**config.mk**
```make
export PLATFORM = ihp-sg13g2
export DESIGN_NAME = rv32_run_monitor
export DESIGN_NICKNAME = d
export VERILOG_FILES = /design/src/rtl/rv32_run_monitor.sv
export SDC_FILE = /design/constraint.sdc
export NUM_CORES = 1
export LEC_CHECK = 0
export BUFFER_PORTS_ARGS = -buffer_cell sg13g2_buf_2
export CORE_MARGIN = 25
export CORE_UTILIZATION = 48
export CTS_BUF_LIST = sg13g2_buf_4
export DETAILED_ROUTE_END_ITERATION = 8
export PLACE_DENSITY_LB_ADDON = 0.05
export SYNTH_ARGS = -nofsm -noshare
export SYNTH_HDL_FRONTEND = slang
export SYNTH_SLANG_ARGS = --single-unit
```
**constraint.sdc**
```tcl
create_clock -name clk -period 3.4 [get_ports clk]
set_input_delay 0.17 -clock clk [delete_from_list [all_inputs] [get_ports clk]]
set_output_delay 0.17 -clock clk [all_outputs]
set_load 0.01 [all_outputs]
```
**src/rtl/rv32_run_monitor.sv**
```systemverilog
// ============================================================================
// Module      : rv32_run_monitor
// Description : Run-control and observation block for the RV32I 5-stage core.
//               It holds the core in reset, releases it, and then counts run
//               cycles, stall cycles and flush cycles. It captures the
//               writeback result on the first cycle halt is seen and stops
//               the run with a watchdog if halt never comes.
// Revision    : 1.0 - initial release
// ----------------------------------------------------------------------------
// Ports:
//   clk, rst       clock; asynchronous active-high reset
//   start          single-cycle run request (accepted in IDLE/HALTED/TIMEOUT)
//   halt/stall/flush, wb_result   core status inputs
//   core_rst_n     active-low reset driven to the core
//   busy           high while in RESET or RUN
//   done           sticky flag: the run ended on halt
//   timed_out      sticky flag: the run ended on the watchdog
//   cycle_count/stall_count/flush_count   saturating RUN-phase counters
//   halt_result    wb_result sampled on the halt cycle
//   signature      (only with RUN_MON_SIGNATURE_EN) rotate-xor of wb_result
// Optional feature macro: RUN_MON_SIGNATURE_EN
// ============================================================================
`default_nettype none

module rv32_run_monitor #(
  parameter int CNT_W          = 32,
  parameter int TIMEOUT_CYCLES = 200,
  parameter int RST_CYCLES     = 1
) (
  input  logic             clk,
  input  logic             rst,
  input  logic             start,
  input  logic             halt,
  input  logic             stall,
  input  logic             flush,
  input  logic [31:0]      wb_result,
  output logic             core_rst_n,
  output logic             busy,
  output logic             done,
  output logic             timed_out,
  output logic [CNT_W-1:0] cycle_count,
  output logic [CNT_W-1:0] stall_count,
  output logic [CNT_W-1:0] flush_count,
  output logic [31:0]      halt_result
`ifdef RUN_MON_SIGNATURE_EN
  ,
  output logic [31:0]      signature
`endif
);

  typedef enum logic [2:0] {
    S_IDLE    = 3'd0,
    S_RESET   = 3'd1,
    S_RUN     = 3'd2,
    S_HALTED  = 3'd3,
    S_TIMEOUT = 3'd4
  } state_t;

  localparam int               RST_W       = (RST_CYCLES > 1) ? $clog2(RST_CYCLES) : 1;
  localparam logic [RST_W-1:0] RST_LAST    = RST_W'(RST_CYCLES - 1);
  localparam logic [CNT_W-1:0] TIMEOUT_VAL = CNT_W'(TIMEOUT_CYCLES);

  state_t             state_q, state_d;
  logic               core_rst_n_q, core_rst_n_d;
  logic               busy_q, busy_d;
  logic               done_q, done_d;
  logic               timed_out_q, timed_out_d;
  logic               halt_q, halt_d;
  logic [RST_W-1:0]   rst_cnt_q, rst_cnt_d;
  logic [CNT_W-1:0]   cycle_q, cycle_d;
  logic [CNT_W-1:0]   stall_cnt_q, stall_cnt_d;
  logic [CNT_W-1:0]   flush_cnt_q, flush_cnt_d;
  logic [31:0]        halt_res_q, halt_res_d;
  logic [31:0]        sig_q, sig_d;

  logic [CNT_W-1:0]   cycle_inc;
  logic               halt_edge;

  function automatic logic [CNT_W-1:0] sat_inc(input logic [CNT_W-1:0] v);
    return (&v) ? v : v + CNT_W'(1);
  endfunction

  assign cycle_inc = sat_inc(cycle_q);
  // halt_q is forced low during RESET, so a halt already high on the first
  // RUN cycle still registers as an edge.
  assign halt_edge = halt & ~halt_q;

  always_comb begin
    state_d      = state_q;
    core_rst_n_d = core_rst_n_q;
    busy_d       = busy_q;
    done_d       = done_q;
    timed_out_d  = timed_out_q;
    halt_d       = halt_q;
    rst_cnt_d    = rst_cnt_q;
    cycle_d      = cycle_q;
    stall_cnt_d  = stall_cnt_q;
    flush_cnt_d  = flush_cnt_q;
    halt_res_d   = halt_res_q;
    sig_d        = sig_q;

    case (state_q)
      S_IDLE, S_HALTED, S_TIMEOUT: begin
        if (start) begin
          state_d      = S_RESET;
          core_rst_n_d = 1'b0;
          busy_d       = 1'b1;
          done_d       = 1'b0;
          timed_out_d  = 1'b0;
          halt_d       = 1'b0;
          rst_cnt_d    = '0;
          cycle_d      = '0;
          stall_cnt_d  = '0;
          flush_cnt_d  = '0;
          halt_res_d   = '0;
          sig_d        = '0;
        end
      end

      S_RESET: begin
        halt_d = 1'b0;
        if (rst_cnt_q == RST_LAST) begin
          // core_rst_n rises on this edge so it is high for the first RUN cycle
          state_d      = S_RUN;
          core_rst_n_d = 1'b1;
        end else begin
          rst_cnt_d = rst_cnt_q + RST_W'(1);
        end
      end

      S_RUN: begin
        cycle_d = cycle_inc;
        if (stall) stall_cnt_d = sat_inc(stall_cnt_q);
        if (flush) flush_cnt_d = sat_inc(flush_cnt_q);
        halt_d = halt;
        if (!stall) sig_d = {sig_q[30:0], sig_q[31]} ^ wb_result;

        // Halt takes priority over the watchdog on the same cycle.
        if (halt_edge) begin
          state_d    = S_HALTED;
          busy_d     = 1'b0;
          done_d     = 1'b1;
          halt_res_d = wb_result;
        end else if (cycle_inc == TIMEOUT_VAL) begin
          state_d      = S_TIMEOUT;
          busy_d       = 1'b0;
          timed_out_d  = 1'b1;
          core_rst_n_d = 1'b0;
        end
      end

      default: begin
        state_d      = S_IDLE;
        core_rst_n_d = 1'b0;
        busy_d       = 1'b0;
      end
    endcase
  end

  always_ff @(posedge clk or posedge rst) begin
    if (rst) begin
      state_q      <= S_IDLE;
      core_rst_n_q <= 1'b0;
      busy_q       <= 1'b0;
      done_q       <= 1'b0;
      timed_out_q  <= 1'b0;
      halt_q       <= 1'b0;
      rst_cnt_q    <= '0;
      cycle_q      <= '0;
      stall_cnt_q  <= '0;
      flush_cnt_q  <= '0;
      halt_res_q   <= '0;
      sig_q        <= '0;
    end else begin
      state_q      <= state_d;
      core_rst_n_q <= core_rst_n_d;
      busy_q       <= busy_d;
      done_q       <= done_d;
      timed_out_q  <= timed_out_d;
      halt_q       <= halt_d;
      rst_cnt_q    <= rst_cnt_d;
      cycle_q      <= cycle_d;
      stall_cnt_q  <= stall_cnt_d;
      flush_cnt_q  <= flush_cnt_d;
      halt_res_q   <= halt_res_d;
      sig_q        <= sig_d;
    end
  end

  assign core_rst_n  = core_rst_n_q;
  assign busy        = busy_q;
  assign done        = done_q;
  assign timed_out   = timed_out_q;
  assign cycle_count = cycle_q;
  assign stall_count = stall_cnt_q;
  assign flush_count = flush_cnt_q;
  assign halt_result = halt_res_q;

`ifdef RUN_MON_SIGNATURE_EN
  assign signature = sig_q;
`else
  logic unused_sig;
  assign unused_sig = ^sig_q;
`endif

endmodule

`default_nettype wire

```
# After elaboration in Yosys (flattened, before gate mapping)
# Cells that the tools add are included.
totals:
  register_bits: 137
  latch_bits: 0
  ramBits: 0
  mem_bits_ro: 0
  output_inout_bits: 132
  word_cells: 83
  memories: 0
classes:
  addsub: 4
  mul: 0
  n_div: 0
  order_cmp: 0
  n_eq_ne: 15
  shifts: 0
  mux: 32
  bitwise: 3
  n_reduce_logical: 18
op_table:
  columns: ["op", "n"]
  rows:
  - ["one-hot mux 32 bit (2 select lines)", 4]
  - ["two-way mux 32 bit", 7]
  - ["adder 32 x 1 -> 32 bit, second input constant", 3]
  - ["AND reduction 32 bit", 3]
  - ["equality test 32 x 8 -> 1 bit, second input constant", 1]
  - ["inequality test 2 bit, second input constant", 9]
  - ["AND reduction 4 bit", 4]
  - ["two-way mux 3 bit", 4]
  - ["two-way mux 1 bit", 10]
  - ["one-hot mux 1 bit (3 select lines)", 3]
  - ["one-hot mux 3 bit (3 select lines)", 1]
  - ["AND reduction 3 bit", 3]
  - ["equality test 3 x 2 -> 1 bit, second input constant", 2]
  - ["one-hot mux 1 bit (2 select lines)", 3]
  - ["AND reduction 2 bit", 3]
  - ["nonzero test 2 bit", 2]
  - ["equality test 3 x 1 -> 1 bit, second input constant", 1]
  - ["equality test 3 bit, second input constant", 1]
  - ["zero test 3 bit", 1]
  - ["inequality test 3 bit, second input constant", 1]
  - ["nonzero test 3 bit", 1]
  - ["OR reduction 3 bit", 1]
  - ["inverter 1 bit", 2]
  - ["adder 1 bit, second input constant", 1]
  - ["AND 1 bit", 1]

# Logic depth before layout (Yosys ltp)
# Gate-level depths: netlist of the first run.
depth:
  word_depth: 6
  ltp_mapped: 10

# Worst setup path after synthesis of the first run
# OpenSTA, ideal clock, no wires.
synth_path:
  kind: "reg-to-reg"
  start: "reg cycle_q[6], in the netlist cycle_count[6]"
  end: "reg cycle_q[21], in the netlist cycle_count[21]"
  setup_time_ns: 0.138
  arrival_ns: 1.255
  required_time_ns: 3.262
  setup_slack_ns: 2.006
  path_stages_with_launch: 9
  path_buffers: 3
  path_cell_list: "dfrbpq_1 buf_8 nand3_1 or4_1 buf_4 or4_1 buf_4 and4_1 nor4_1"
synth_via:
  elab_chain_cells: 3
  elab_cells_between_ends: 4
synth_lines:
  columns: ["element", "line", "source"]
  rows:
  - ["from (decl)", "70", "logic [CNT_W-1:0] cycle_q, cycle_d;"]
  - ["from (signal assigned)", "182", "cycle_q <= cycle_d;"]
  - ["adder 32 x 1 -> 32 bit or AND reduction 32 bit (tied branches)", "80", "return (&v) ? v : v + CNT_W'(1);"]
  - ["two-way mux 32 bit (*)", "80", null]
  - ["one-hot mux 32 bit (2 select lines) (*)", "102", "case (state_q)"]
# Every way passes the cells marked *; elsewhere a longest branch is shown, timed or not.
# A chain may end at the register's enable or synchronous reset.

# Worst setup path in the final report of the first run
layout_path:
  start: "reg state_q[0]"
  end: "reg flush_cnt_q[3], in the netlist flush_count[3]"
layout_via:
  elab_chain_cells: 4
  elab_cells_between_ends: 11
layout_lines:
  columns: ["element", "line", "source"]
  rows:
  - ["from (decl)", "63", "state_t state_q, state_d;"]
  - ["from (signal assigned)", "175", "state_q <= state_d;"]
  - ["equality test 3 x 2 -> 1 bit (tied with other cells)", "102", null]
  - ["OR reduction 3 bit", "102", null]
  - ["inequality test 2 bit (no source line) or nonzero test 2 bit (tied branches)", null, null]
  - ["AND reduction 4 bit (no source line)", null, null]
  - ["to (signal assigned)", "184", "flush_cnt_q <= flush_cnt_d;"]
  - ["to (decl)", "72", "logic [CNT_W-1:0] flush_cnt_q, flush_cnt_d;"]
# Parallel ways exist; a longest one is shown, timed or not.

==> flow_results.xml, run 1 <==
<?xml version="1.0" encoding="UTF-8"?>
<metrics>
  <group name="detailed_routing">
    <metric name="drc" unit="">0</metric>
    <metric name="drt.antenna.violating_nets" unit="">0</metric>
    <metric name="detail_route.wl_per_cell" unit="µm">30.48</metric>
    <metric name="firstDrtPassIters" unit="">4</metric>
    <metric name="finalWirelength" unit="mm">35.33</metric>
    <metric name="drt_iter0_drc" unit="">430</metric>
    <metric name="drt-vias-per-instance" unit="">6.646</metric>
    <metric name="routed-via-count" unit="">7703</metric>
  </group>
  <group name="layout">
    <metric name="antennaDiodeCount" unit="">0</metric>
    <metric name="fill_cells" unit="">1589</metric>
    <metric name="fraction_of_layout_instances_using_a_drive_strength_above_1" unit="%">20.02</metric>
    <metric name="design.final.nets" unit="">1191</metric>
    <metric name="final_non_filler_cell_total" unit="">1159</metric>
    <metric name="syn2layout_area_growth" unit="%">17.78</metric>
  </group>
  <group name="setup_path">
    <metric name="startpoint_class_of_the_critical_path" unit="">register</metric>
    <metric name="worst_path_dominant_cell_family" unit="">buffers and inverters</metric>
    <metric name="worst_setup_path_startpoint" unit="">state_q[0]</metric>
    <metric name="crit_path_top_delay_cell" unit="">dfrbpq_1</metric>
    <metric name="timing.critical_path.to_type" unit="">register</metric>
    <metric name="cpMostUsedCell" unit="">buf_1</metric>
    <metric name="crit_required" unit="ps">3650</metric>
    <metric name="reg2reg_from" unit="">state_q[0]</metric>
    <metric name="worstPathArrival" unit="ps">2290</metric>
    <metric name="worstSetupPathType" unit="">register to register</metric>
    <metric name="worst-path-max-fanout" unit="">8</metric>
    <metric name="crit_path_max_incr_delay" unit="ps">250</metric>
    <metric name="worstPathCellList" unit="">buf_1 &gt; inv_1 &gt; nand2_1 &gt; buf_1 &gt; buf_1 &gt; nand2_1 &gt; o21ai_1 &gt; buf_1 &gt; a22oi_1</metric>
    <metric name="critical_path_buf_inv_count" unit="">5</metric>
  </group>
  <group name="yosys">
    <metric name="yosys_register_bits" unit="">136</metric>
    <metric name="synthDominantCellAreaShare" unit="%">46.61</metric>
    <metric name="synthSimpleGateAreaFrac" unit="%">26.50</metric>
    <metric name="synthMostInstantiatedCell" unit="">dfrbpq_1</metric>
    <metric name="syn_inst" unit="">909</metric>
    <metric name="ys.warnings.count" unit="">1</metric>
    <metric name="muxShareOfSynthArea" unit="%">1.396</metric>
    <metric name="netlist.top_cell.by_area" unit="">dfrbpq_1</metric>
    <metric name="synth.cell_area" unit="µm²">14300</metric>
    <metric name="synth_compound_area_share" unit="%">15.33</metric>
    <metric name="ys_dominant_reg_cell" unit="">dfrbpq_1</metric>
    <metric name="syn-mean-instance-area" unit="µm²">15.73</metric>
    <metric name="yosys.area_share.xor_xnor" unit="%">0.6092</metric>
    <metric name="dominant_combinational_cell_family_by_area_after_synthesis" unit="">simple AND/OR/NAND/NOR gates</metric>
    <metric name="synth_common_cells" unit="">dfrbpq_1 (136), inv_1 (88), nand3_1 (62)</metric>
    <metric name="synth_sequential_area_ratio" unit="%">46.61</metric>
    <metric name="synthTopCellsByArea" unit="">dfrbpq_1 (47%), nand3_1 (3.9%), a22oi_1 (3.9%)</metric>
    <metric name="synth.net_count" unit="">947</metric>
    <metric name="netlist-cell-type-count" unit="">34</metric>
  </group>
  <group name="timing">
    <metric name="fin_setup_tns" unit="ps">0</metric>
    <metric name="timing.final.crit_period" unit="ps">2035</metric>
    <metric name="layout_worst_path_cycle_share" unit="%">59.85</metric>
    <metric name="timing.final.setup_violations" unit="">0</metric>
    <metric name="max_clock_freq" unit="MHz">491.5</metric>
    <metric name="final-max-slew-violation-count" unit="">0</metric>
    <metric name="final_report_hold_violation_count" unit="">0</metric>
    <metric name="fanout_violations" unit="">1</metric>
    <metric name="rsz_0062_raised_after_global_routing" unit="">no</metric>
    <metric name="worst_slew_pin_slew" unit="ps">811.5</metric>
    <metric name="timing.slew.headroom" unit="%">67.64</metric>
    <metric name="timing.clock.skew" unit="ps">15.23</metric>
  </group>
  <group name="grt">
    <metric name="grt_antenna_before_repair" unit="">0</metric>
    <metric name="first_global_vias" unit="">7743</metric>
    <metric name="grt_pass1_wl" unit="mm">53.91</metric>
    <metric name="grt.total_usage" unit="%">9.437</metric>
    <metric name="grt_start_max_net_pins" unit="">17</metric>
    <metric name="grt_overflow_total" unit="">0</metric>
  </group>
  <group name="floorplan">
    <metric name="initial_utilization" unit="%">48.91</metric>
    <metric name="core-area" unit="µm²">29230</metric>
    <metric name="tap-cell-count" unit="">0</metric>
    <metric name="die-area" unit="µm²">49540</metric>
    <metric name="die_boundary_height" unit="µm">222.6</metric>
    <metric name="ioPinCount" unit="">170</metric>
    <metric name="rows" unit="">45</metric>
    <metric name="die-width" unit="µm">222.6</metric>
  </group>
  <group name="run_status">
    <metric name="failed_checks" unit="">max-fanout violations</metric>
    <metric name="run_status" unit="">complete, but fails checks</metric>
  </group>
  <group name="power">
    <metric name="p_int" unit="mW">3.440</metric>
    <metric name="power.share.combinational" unit="%">23.1</metric>
    <metric name="seq_power_share" unit="%">56.3</metric>
    <metric name="switching_share" unit="%">27.30</metric>
    <metric name="peakVddDrop" unit="mV">4.095</metric>
    <metric name="power.net_switching" unit="mW">1.292</metric>
    <metric name="power-per-cell-area" unit="nW/µm²">281.0</metric>
    <metric name="leakagePower" unit="nW">863.2</metric>
    <metric name="p_clk_share" unit="%">20.6</metric>
  </group>
  <group name="placed_design">
    <metric name="count_of_port_buffers_added_during_placement" unit="">169</metric>
    <metric name="gp_weighted_congestion" unit="">0.5526</metric>
    <metric name="numPlacedInstances" unit="">1069</metric>
    <metric name="detailedPlacementHpwl" unit="mm">26.54</metric>
  </group>
  <group name="clocking">
    <metric name="cts_made_buffers" unit="">49</metric>
    <metric name="clock_tree_from_tritoncts" unit="">done</metric>
    <metric name="clk_sinks" unit="">136</metric>
    <metric name="cts_root_buf" unit="">buf_4</metric>
    <metric name="cts_post_setup_buffers_inserted" unit="">0</metric>
    <metric name="clk_path_buf_depth" unit="">3</metric>
    <metric name="clk_latency" unit="ps">400</metric>
    <metric name="h_tree_levels" unit="">5</metric>
    <metric name="cts.clk_slew.worst_paths" unit="ps">40</metric>
  </group>
  <group name="flow_run">
    <metric name="max_cap_viol_count" unit="">0</metric>
  </group>
  <group name="min_path">
    <metric name="hp-class" unit="">input port to register</metric>
    <metric name="hold_start" unit="">start</metric>
  </group>
</metrics>
-- repair_timing --
action	CTS	global route
resized for setup	0	0
endpoints found under the hold margin	33	0
hold buffers	33	0
-- per-stage QoR --
step	power [mW]	setup slack (ps)	utilization, %	hold WS [ps]	instance area [µm²]
final	4.733	1365	57.61	80.74	16840
after floorplan	3.334	699.7	-	277.7	14300
after detailed placement	3.751	1391	53.18	289.7	15550
after global routing	4.962	1131	57.61	76.20	16840
after CTS	4.737	1361	57.61	54.21	16840
after global placement	3.746	1433	53.18	287.2	15550
-- power groups by stage --
stage	registers (mW)	logic (mW)	clock network (mW)
floorplan	2.71	0.625	0
global placement	2.67	1.07	0
detailed placement	2.69	1.06	0
CTS	2.66	1.09	0.980
global route	2.69	1.22	1.06
finish	2.67	1.09	0.975
-- worst register-to-register path: stages (launching register included) --
cell and delay [ps]:
dfrbpq_1 250, buf_1 160, inv_1 150, nand2_1 150, buf_1 180, buf_1 200, nand2_1 250, o21ai_1 210
buf_1 250, a22oi_1 100
-- state kept, by name (all words and copies together) (netlist names), 3 cells and up --
name / cells
cycle_count: 32
flush_count: 32
halt_result: 32
stall_count: 32
state_q: 3
-- cells in the final DEF, fill, tap and decap left out, types with 5 or more instances in the layout --
cell	Yosys	final
nand4_1	41	41
a21o_1	24	24
nor4_1	21	21
or3_1	15	15
and2_1	32	32
buf_4	8	49
nor2b_1	13	13
buf_1	51	83
inv_1	88	96
nand3b_1	9	9
nor4_2	6	6
nand2b_1	11	11
o21ai_1	53	53
mux2_1	11	11
nand2_1	46	46
nor3_1	23	23
and3_1	18	18
buf_2	26	169
or2_1	7	7
or4_1	7	7
nor2_1	36	36
and4_1	21	21
a22oi_1	51	51
dfrbpq_1	136	136
dlygate4sd3_1	0	33
a21oi_1	38	38
a221oi_1	34	34
nand3_1	62	62
nor3_2	5	5
-- layer usage --
| metal | vias up | global-route usage (%) | wire length, µm |
|---|---|---|---|
| Metal4 | 13 | 0.02691 | 820 |
| Metal5 | - | 0 | 33 |
| Metal1 | 3868 | - | - |
| Metal3 | 164 | 15.54 | 16610 |
| Metal2 | 3658 | 22.95 | 17870 |
-- path summary, 6_finish.rpt --
check / slack, ps / end / depth (start not counted)
worst max register to register: 1370 / flush_count[3] / 9
min in group asynchronous: 100 / halt_result[15] / 2
worst min-delay path: 80 / state_q[0] / 3
worst max-delay path: 1370 / flush_count[3] / 9
max in group asynchronous: 2260 / stall_count[22] / 7
worst min register to register: 300 / halt_result[2] / 2
-- cells by family after synthesis --
| group | Yosys count |
|---|---|
| multiplexers | 11 |
| XOR/XNOR | 6 |
| flip-flops | 136 |
| AND/OR/NAND/NOR | 375 |
| AO/OA/AOI/OAI | 201 |
| buffers and inverters | 180 |
-- area by class of cell --
type | count | area [µm²] | area share [%]
clock buffers | 49 | 711.2 | 4.224
clock inverters | 8 | 43.55 | 0.2586
inverters | 88 | 479.0 | 2.845
multi-input cells | 593 | 6269 | 37.23
flip-flops and latches | 136 | 6662 | 39.56
repair buffers | 285 | 2674 | 15.88
Note: power is estimated with default switching activity, not from simulation.
==> run 2: changes to the inputs <==
ABC_AREA = 1   (was unset)
clock period = 2.1 ns   (was 3.4 ns; I/O delays follow)
==> run 2 against run 1 <==
  * Sequential cell count did not move
  * Sequential share of layout area fell by 5.9 points
  * Wire length fell by 2.3%
  * Clock skew rose by 3.0 ps
  * Largest power group unchanged
  * Final cell count rose by 28%
  * The flow finishes with violations (max-fanout violations, negative setup slack)
  * Count of clock-buffer cells in the layout did not move
  * Design area rose by 18%
==> flow_results.xml, run 2 <==
<?xml version="1.0" encoding="UTF-8"?>
<metrics>
  <group name="min_path">
    <metric name="hp-class" unit="">input port to register</metric>
  </group>
  <group name="yosys">
    <metric name="yosys.area_share.xor_xnor" unit="%">2.239</metric>
    <metric name="muxShareOfSynthArea" unit="%">0</metric>
    <metric name="yosys_register_bits" unit="">136</metric>
    <metric name="synthMostInstantiatedCell" unit="">nand2_1</metric>
    <metric name="synthDominantCellAreaShare" unit="%">48.93</metric>
    <metric name="dominant_combinational_cell_family_by_area_after_synthesis" unit="">simple AND/OR/NAND/NOR gates</metric>
    <metric name="synth_common_cells" unit="">nand2_1 (200), dfrbpq_1 (136), inv_1 (132)</metric>
    <metric name="ys_dominant_reg_cell" unit="">dfrbpq_1</metric>
    <metric name="synth_compound_area_share" unit="%">10.23</metric>
    <metric name="synthTopCellsByArea" unit="">dfrbpq_1 (49%), nand2_1 (11%), o21ai_1 (7.0%)</metric>
    <metric name="ys.warnings.count" unit="">1</metric>
    <metric name="syn_inst" unit="">938</metric>
    <metric name="netlist-cell-type-count" unit="">29</metric>
    <metric name="synthSimpleGateAreaFrac" unit="%">28.81</metric>
    <metric name="synth_sequential_area_ratio" unit="%">48.93</metric>
    <metric name="synth.net_count" unit="">976</metric>
    <metric name="synth.cell_area" unit="µm²">13620</metric>
    <metric name="netlist.top_cell.by_area" unit="">dfrbpq_1</metric>
    <metric name="syn-mean-instance-area" unit="µm²">14.52</metric>
  </group>
  <group name="setup_path">
    <metric name="worst-path-max-fanout" unit="">8</metric>
    <metric name="cpMostUsedCell" unit="">nor3_2</metric>
    <metric name="worst_path_dominant_cell_family" unit="">simple AND/OR/NAND/NOR gates</metric>
    <metric name="worstPathCellList" unit="">nand2_2 &gt; nor3_2 &gt; nand4_1 &gt; nor3_2 &gt; nand4_1 &gt; buf_2 &gt; nor3_2 &gt; nand4_1 &gt; nor3_2 &gt; nand3_1 &gt; nor3_2 &gt; nand3_1 &gt; nor3_2 &gt; nand3_1 &gt; nand2_2 &gt; buf_8 &gt; buf_16 &gt; nand3_1 &gt; nand2_2</metric>
    <metric name="crit_path_top_delay_cell" unit="">dfrbpq_2</metric>
    <metric name="worstPathArrival" unit="ps">2720</metric>
    <metric name="timing.critical_path.to_type" unit="">register</metric>
    <metric name="crit_path_max_incr_delay" unit="ps">190</metric>
    <metric name="startpoint_class_of_the_critical_path" unit="">register</metric>
    <metric name="crit_required" unit="ps">2370</metric>
    <metric name="worstSetupPathType" unit="">register to register</metric>
    <metric name="critical_path_buf_inv_count" unit="">3</metric>
  </group>
  <group name="layout">
    <metric name="final_non_filler_cell_total" unit="">1478</metric>
    <metric name="final_common_cell" unit="">buf_1</metric>
    <metric name="design.final.nets" unit="">1510</metric>
    <metric name="antennaDiodeCount" unit="">0</metric>
    <metric name="fraction_of_layout_instances_using_a_drive_strength_above_1" unit="%">30.45</metric>
    <metric name="syn2layout_area_growth" unit="%">45.40</metric>
    <metric name="mostFrequentLayoutCells" unit="">buf_1 (256), buf_2 (190), inv_1 (134), dfrbpq_1 (134), nand2_2 (110)</metric>
    <metric name="design_area" unit="µm²">19800</metric>
    <metric name="postLayoutCoreUtil" unit="%">71.06</metric>
  </group>
  <group name="clocking">
    <metric name="clk_path_buf_depth" unit="">3</metric>
    <metric name="clk_latency" unit="ps">390</metric>
    <metric name="cts_root_buf" unit="">buf_4</metric>
    <metric name="h_tree_levels" unit="">5</metric>
    <metric name="clk_sinks" unit="">136</metric>
    <metric name="cts.clk_slew.worst_paths" unit="ps">40</metric>
    <metric name="cts_made_buffers" unit="">49</metric>
    <metric name="clock_tree_from_tritoncts" unit="">done</metric>
  </group>
  <group name="floorplan">
    <metric name="die-width" unit="µm">218.4</metric>
    <metric name="die_boundary_height" unit="µm">218.4</metric>
    <metric name="die-area" unit="µm²">47710</metric>
    <metric name="initial_utilization" unit="%">48.87</metric>
    <metric name="rows" unit="">44</metric>
    <metric name="core-area" unit="µm²">27860</metric>
    <metric name="tap-cell-count" unit="">0</metric>
    <metric name="ioPinCount" unit="">170</metric>
  </group>
  <group name="detailed_routing">
    <metric name="drt_iter0_drc" unit="">407</metric>
    <metric name="finalWirelength" unit="mm">34.53</metric>
    <metric name="drc" unit="">0</metric>
    <metric name="detail_route.wl_per_cell" unit="µm">23.36</metric>
    <metric name="drt.antenna.violating_nets" unit="">0</metric>
    <metric name="routed-via-count" unit="">7917</metric>
    <metric name="firstDrtPassIters" unit="">5</metric>
    <metric name="drt-vias-per-instance" unit="">5.357</metric>
  </group>
  <group name="timing">
    <metric name="post-route-worst-setup-slack" unit="ps">-349.9</metric>
    <metric name="layout_worst_path_cycle_share" unit="%">116.7</metric>
    <metric name="rsz_0062_raised_after_global_routing" unit="">yes</metric>
    <metric name="timing.final.crit_period" unit="ps">2450</metric>
    <metric name="worst_slew_pin_slew" unit="ps">370.8</metric>
    <metric name="timing.final.setup_violations" unit="">97</metric>
    <metric name="timing.clock.skew" unit="ps">18.19</metric>
    <metric name="final-max-slew-violation-count" unit="">0</metric>
    <metric name="fanout_violations" unit="">1</metric>
    <metric name="timing.slew.headroom" unit="%">85.21</metric>
    <metric name="final_report_hold_violation_count" unit="">0</metric>
    <metric name="max_clock_freq" unit="MHz">408.2</metric>
  </group>
  <group name="placed_design">
    <metric name="numPlacedInstances" unit="">1270</metric>
    <metric name="gp_weighted_congestion" unit="">0.5750</metric>
    <metric name="place_area" unit="µm²">16530</metric>
    <metric name="count_of_port_buffers_added_during_placement" unit="">169</metric>
    <metric name="detailedPlacementHpwl" unit="mm">23.89</metric>
  </group>
  <group name="run_status">
    <metric name="run_status" unit="">complete, but fails checks</metric>
    <metric name="failed_checks" unit="">max-fanout violations, negative setup slack</metric>
  </group>
  <group name="power">
    <metric name="peakVddDrop" unit="mV">6.844</metric>
    <metric name="power-per-cell-area" unit="nW/µm²">432.9</metric>
    <metric name="leakagePower" unit="nW">654.7</metric>
  </group>
  <group name="grt">
    <metric name="grt_start_max_net_pins" unit="">17</metric>
    <metric name="grt.total_usage" unit="%">9.477</metric>
    <metric name="grt_overflow_total" unit="">0</metric>
    <metric name="first_global_vias" unit="">8060</metric>
    <metric name="grt_antenna_before_repair" unit="">0</metric>
    <metric name="grt_pass1_wl" unit="mm">53.09</metric>
  </group>
  <group name="flow_run">
    <metric name="max_cap_viol_count" unit="">0</metric>
  </group>
</metrics>
run 2: changes by cell type after synthesis, sizes merged, moves of 18 or more:
| cell | previous run | this run |
|---|---|---|
| a221oi | 34 | 0 |
| a22oi | 51 | 0 |
| and2 | 32 | 1 |
| and3 | 18 | 0 |
| and4 | 21 | 0 |
| buf | 92 | 38 |
| inv | 88 | 134 |
| nand2 | 46 | 218 |
| nand4 | 41 | 15 |
| nor2 | 37 | 69 |
| nor3 | 28 | 53 |
| nor4 | 27 | 5 |
| o21ai | 53 | 105 |
run 2: final cells by class:
type                       instances  area [µm²]
clock buffer                      49       711.2
clock inverter                     8       43.55
fill                            1311        8063
inverter                         134       769.3
multi-input combinational        630        6153
sequential                       136        6666
timing repair buffer             521        5456
run 2: cell families after synthesis:
logic type | after synthesis
AO/OA/AOI/OAI | 147
XOR/XNOR | 21
buffers and inverters | 172
flip-flops | 136
AND/OR/NAND/NOR | 462
run 2: per-stage QoR:
step / setup WS, ps / power (mW) / hold slack (ps) / TNS [ps]
floorplan: -321.4 / 5.639 / 204.4 / -22130
global placement: -209.9 / 6.217 / 270.2 / -8841
detailed placement: -281.1 / 6.232 / 272.6 / -12520
CTS: -190.2 / 8.439 / 21.07 / -9256
global route: -553.8 / 8.951 / 25.20 / -44700
finish: -349.9 / 8.572 / 39.60 / -21840
run 2: final timing paths:
path,from,endpoint,slack [ps],cells past startpoint
worst max-delay path,flush_count[1],flush_count[5],-350,19
worst min-delay path,start,halt_q,40,4
worst max register to register,flush_count[1],flush_count[5],-350,19
worst min register to register,halt_result[16],halt_result[16],290,2
max in group asynchronous,rst,cycle_count[4],1100,6
min in group asynchronous,rst,stall_count[10],370,3
run 2: tightest hold or removal path: cells and delay by family:
| kind | cells | cell delay (ps) |
|---|---|---|
| buf+inv | 1 | 60 |
| simple gates | 1 | 70 |
| compound gates | 2 | 150 |
run 2: where the power goes:
| part | total [mW] | internal, mW | switching (mW) |
|---|---|---|---|
| sequential | 4.22 | 4.07 | 0.148 |
| clock | 1.54 | 0.861 | 0.679 |
| combinational | 2.81 | 1.39 | 1.42 |
| total | 8.57 | 6.32 | 2.25 |
run 2: repair_timing:
item / 4_1_cts / 5_1_grt
resized for setup: 70 / 76
pin swaps: 21 / 33
hold buffers: 37 / 0
hold endpoints to repair: 37 / 0
setup buffers: 117 / 21
setup endpoints to repair: 92 / 102
run 2: metal layers:
| metal | routed length [µm] | GRT usage (%) | vias up |
|---|---|---|---|
| Metal1 | - | - | 4204 |
| Metal2 | 18220 | 23.73 | 3493 |
| Metal3 | 14910 | 14.86 | 218 |
| Metal4 | 1402 | 0.2942 | 2 |
| Metal5 | 2 | 0 | - |
==> run 3: changes to the inputs <==
==> constraint.sdc (replaced) <==
create_clock -name clk -period 2.1 [get_ports clk]
set_input_delay 0.315 -clock clk [delete_from_list [all_inputs] [get_ports clk]]
set_output_delay 0.315 -clock clk [all_outputs]
set_load 0.01 [all_outputs]
==> run 3 against run 2 <==
  * The flow still finishes with violations (max-fanout violations, negative setup slack)
  * Count of clock-buffer cells in the layout unchanged
  * Via count up 5.3%
  * Core utilization up 0.83 points
  * Sequential power about the same
  * First-iteration DRC count up 32%
  * Worst hold slack better by 38 ps
  * Combinational power down 9.3%
  * Power down 2.8%
  * Critical endpoint is now flush_count[17]
  * Highest routed layer unchanged
==> flow_results.xml, run 3 (same netlist as run 2, synthesis figures left out) <==
<?xml version="1.0" encoding="UTF-8"?>
<metrics>
  <group name="run_status">
    <metric name="run_status" unit="">complete, but fails checks</metric>
    <metric name="failed_checks" unit="">max-fanout violations, negative setup slack</metric>
  </group>
  <group name="timing">
    <metric name="timing.slew.headroom" unit="%">85.30</metric>
    <metric name="worst_slew_pin_slew" unit="ps">368.5</metric>
    <metric name="timing.final.crit_period" unit="ps">2471</metric>
    <metric name="timing.final.setup_violations" unit="">99</metric>
    <metric name="post-route-worst-setup-slack" unit="ps">-371.0</metric>
    <metric name="timing.clock.skew" unit="ps">19.90</metric>
    <metric name="layout_worst_path_cycle_share" unit="%">117.7</metric>
    <metric name="rsz_0062_raised_after_global_routing" unit="">yes</metric>
    <metric name="fanout_violations" unit="">1</metric>
    <metric name="final-max-slew-violation-count" unit="">0</metric>
    <metric name="final_report_hold_violation_count" unit="">0</metric>
    <metric name="max_clock_freq" unit="MHz">404.7</metric>
  </group>
  <group name="clocking">
    <metric name="clk_latency" unit="ps">400</metric>
    <metric name="cts_hold_buf" unit="">0</metric>
    <metric name="cts.clk_slew.worst_paths" unit="ps">50</metric>
    <metric name="clock_tree_from_tritoncts" unit="">done</metric>
    <metric name="cts_root_buf" unit="">buf_4</metric>
    <metric name="h_tree_levels" unit="">5</metric>
    <metric name="clk_path_buf_depth" unit="">3</metric>
    <metric name="cts_made_buffers" unit="">49</metric>
    <metric name="clk_sinks" unit="">136</metric>
  </group>
  <group name="detailed_routing">
    <metric name="firstDrtPassIters" unit="">4</metric>
    <metric name="detail_route.wl_per_cell" unit="µm">23.22</metric>
    <metric name="routed-wl-metal4" unit="mm">1.602</metric>
    <metric name="drt.antenna.violating_nets" unit="">0</metric>
    <metric name="drt-vias-per-instance" unit="">5.388</metric>
    <metric name="wl_metal2" unit="mm">19.10</metric>
    <metric name="detailroute.wirelength.metal3" unit="mm">15.19</metric>
    <metric name="routed-via-count" unit="">8335</metric>
    <metric name="drc" unit="">0</metric>
    <metric name="finalWirelength" unit="mm">35.93</metric>
    <metric name="drt_iter0_drc" unit="">536</metric>
  </group>
  <group name="floorplan">
    <metric name="initial_utilization" unit="%">48.87</metric>
    <metric name="die_boundary_height" unit="µm">218.4</metric>
    <metric name="die-area" unit="µm²">47710</metric>
    <metric name="core-area" unit="µm²">27860</metric>
    <metric name="ioPinCount" unit="">170</metric>
    <metric name="die-width" unit="µm">218.4</metric>
    <metric name="tap-cell-count" unit="">0</metric>
    <metric name="rows" unit="">44</metric>
  </group>
  <group name="placed_design">
    <metric name="gp_weighted_congestion" unit="">0.5763</metric>
    <metric name="post-place-ws" unit="ps">-249.5</metric>
    <metric name="detailedPlacementHpwl" unit="mm">23.86</metric>
    <metric name="place_area" unit="µm²">16500</metric>
    <metric name="count_of_port_buffers_added_during_placement" unit="">169</metric>
  </group>
  <group name="flow_run">
    <metric name="max_cap_viol_count" unit="">0</metric>
  </group>
  <group name="layout">
    <metric name="mostFrequentLayoutCells" unit="">buf_1 (362), buf_2 (191), inv_1 (135), dfrbpq_1 (134), nand2_2 (123)</metric>
    <metric name="fill_cells" unit="">1320</metric>
    <metric name="postLayoutCoreUtil" unit="%">71.89</metric>
    <metric name="antennaDiodeCount" unit="">0</metric>
    <metric name="design.final.nets" unit="">1579</metric>
    <metric name="syn2layout_area_growth" unit="%">47.09</metric>
    <metric name="ff_latch_area" unit="µm²">6666</metric>
    <metric name="final_common_cell" unit="">buf_1</metric>
    <metric name="area_of_the_multi_input_gates" unit="µm²">6271</metric>
    <metric name="design_area" unit="µm²">20030</metric>
    <metric name="fraction_of_layout_instances_using_a_drive_strength_above_1" unit="%">30.64</metric>
  </group>
  <group name="power">
    <metric name="leakagePower" unit="nW">629.1</metric>
    <metric name="peakVddDrop" unit="mV">7.490</metric>
    <metric name="power-per-cell-area" unit="nW/µm²">416.0</metric>
  </group>
  <group name="grt">
    <metric name="first_global_vias" unit="">8467</metric>
    <metric name="grt_pass1_wl" unit="mm">55.00</metric>
    <metric name="grt.total_usage" unit="%">9.800</metric>
    <metric name="grt_overflow_total" unit="">0</metric>
    <metric name="grt_antenna_before_repair" unit="">0</metric>
    <metric name="grt_start_max_net_pins" unit="">17</metric>
  </group>
  <group name="setup_path">
    <metric name="timing.critical_path.to_type" unit="">register</metric>
    <metric name="worstSetupPathType" unit="">register to register</metric>
    <metric name="startpoint_class_of_the_critical_path" unit="">register</metric>
    <metric name="worst-path-max-fanout" unit="">2</metric>
    <metric name="crit_required" unit="ps">2380</metric>
    <metric name="worstPathArrival" unit="ps">2750</metric>
  </group>
  <group name="min_path">
    <metric name="hp-class" unit="">input port to register</metric>
  </group>
</metrics>
[run 3: cell count changes in the layout (fill, tap and decap cells not counted), moves of 2 or more]
cell / previous run / this run
dlygate4sd3_1: 37 / 0
nand2_1: 108 / 95
buf_16: 18 / 16
nor2_1: 55 / 52
nor3_1: 29 / 20
nor3_2: 24 / 33
nand2_2: 110 / 123
buf_1: 256 / 362
nor2_2: 14 / 17
[run 3: worst paths after layout]
| kind | from | to | slack (ps) | cells after the start |
|---|---|---|---|---|
| max in group asynchronous | rst | flush_count[26] | 1290 | 5 |
| min reg2reg | halt_result[29] | halt_result[29] | 300 | 2 |
| max | flush_count[2] | flush_count[17] | -370 | 27 |
| max reg2reg | flush_count[2] | flush_count[17] | -370 | 27 |
| min in group asynchronous | rst | halt_result[17] | 320 | 3 |
| min | wb_result[13] | halt_result[13] | 80 | 3 |
[run 3: metrics by stage]
step | setup TNS [ps] | hold slack [ps] | instances | total power, mW
3_5_place_dp | -12090 | 289.3 | 1268 | 6.199
5_1_grt | -45400 | 36.19 | 1547 | 8.702
6_report | -23540 | 77.18 | 1547 | 8.332
2_1_floorplan | -22130 | 270.9 | 938 | 5.639
4_1_cts | -7572 | 59.82 | 1549 | 8.248
3_3_place_gp | -8479 | 287.0 | 1268 | 6.189
[run 3: area by class of cell]
class	instances	share of cell area (%)
inverters	134	3.913
clock buffers	49	3.551
multi-input cells	630	31.31
clock inverters	8	0.2174
repair buffers	590	27.73
flip-flops and latches	136	33.28
[run 3: layer usage]
metal	vias to the layer above	global-route usage [%]	part of all wire, %
Metal1	4344	-	-
Metal2	3717	24.29	53
Metal5	-	0	0.10
Metal3	271	15.17	42
Metal4	3	0.7999	4.5
[run 3: report_power, final]
part / internal [mW] / total (mW) / switching (mW)
registers: 4.07 / 4.22 / 0.147
clock network: 0.861 / 1.56 / 0.702
logic: 1.15 / 2.55 / 1.40
[run 3: repair_timing]
item,CTS,global route
setup buffers,231,48
endpoints found under the setup margin,92,102
gates resized for setup,87,92
pin swaps,22,48
[run 3: critical path, stage by stage (launching register included)]
cell and delay, ps:
dfrbpq_1 190, inv_1 40, nor3_2 100, nand4_1 160, nor3_2 130, nand4_1 160
nor3_2 120, nand4_1 160, buf_1 110, buf_1 80, buf_1 60, buf_1 60
buf_1 70, buf_1 70, buf_1 70, buf_1 70, buf_1 70, buf_1 60
buf_1 70, buf_1 60, buf_1 60, buf_1 60, buf_1 70, inv_2 40
nor2_2 30, nor3_2 80, nand2_2 70, nand2_2 30
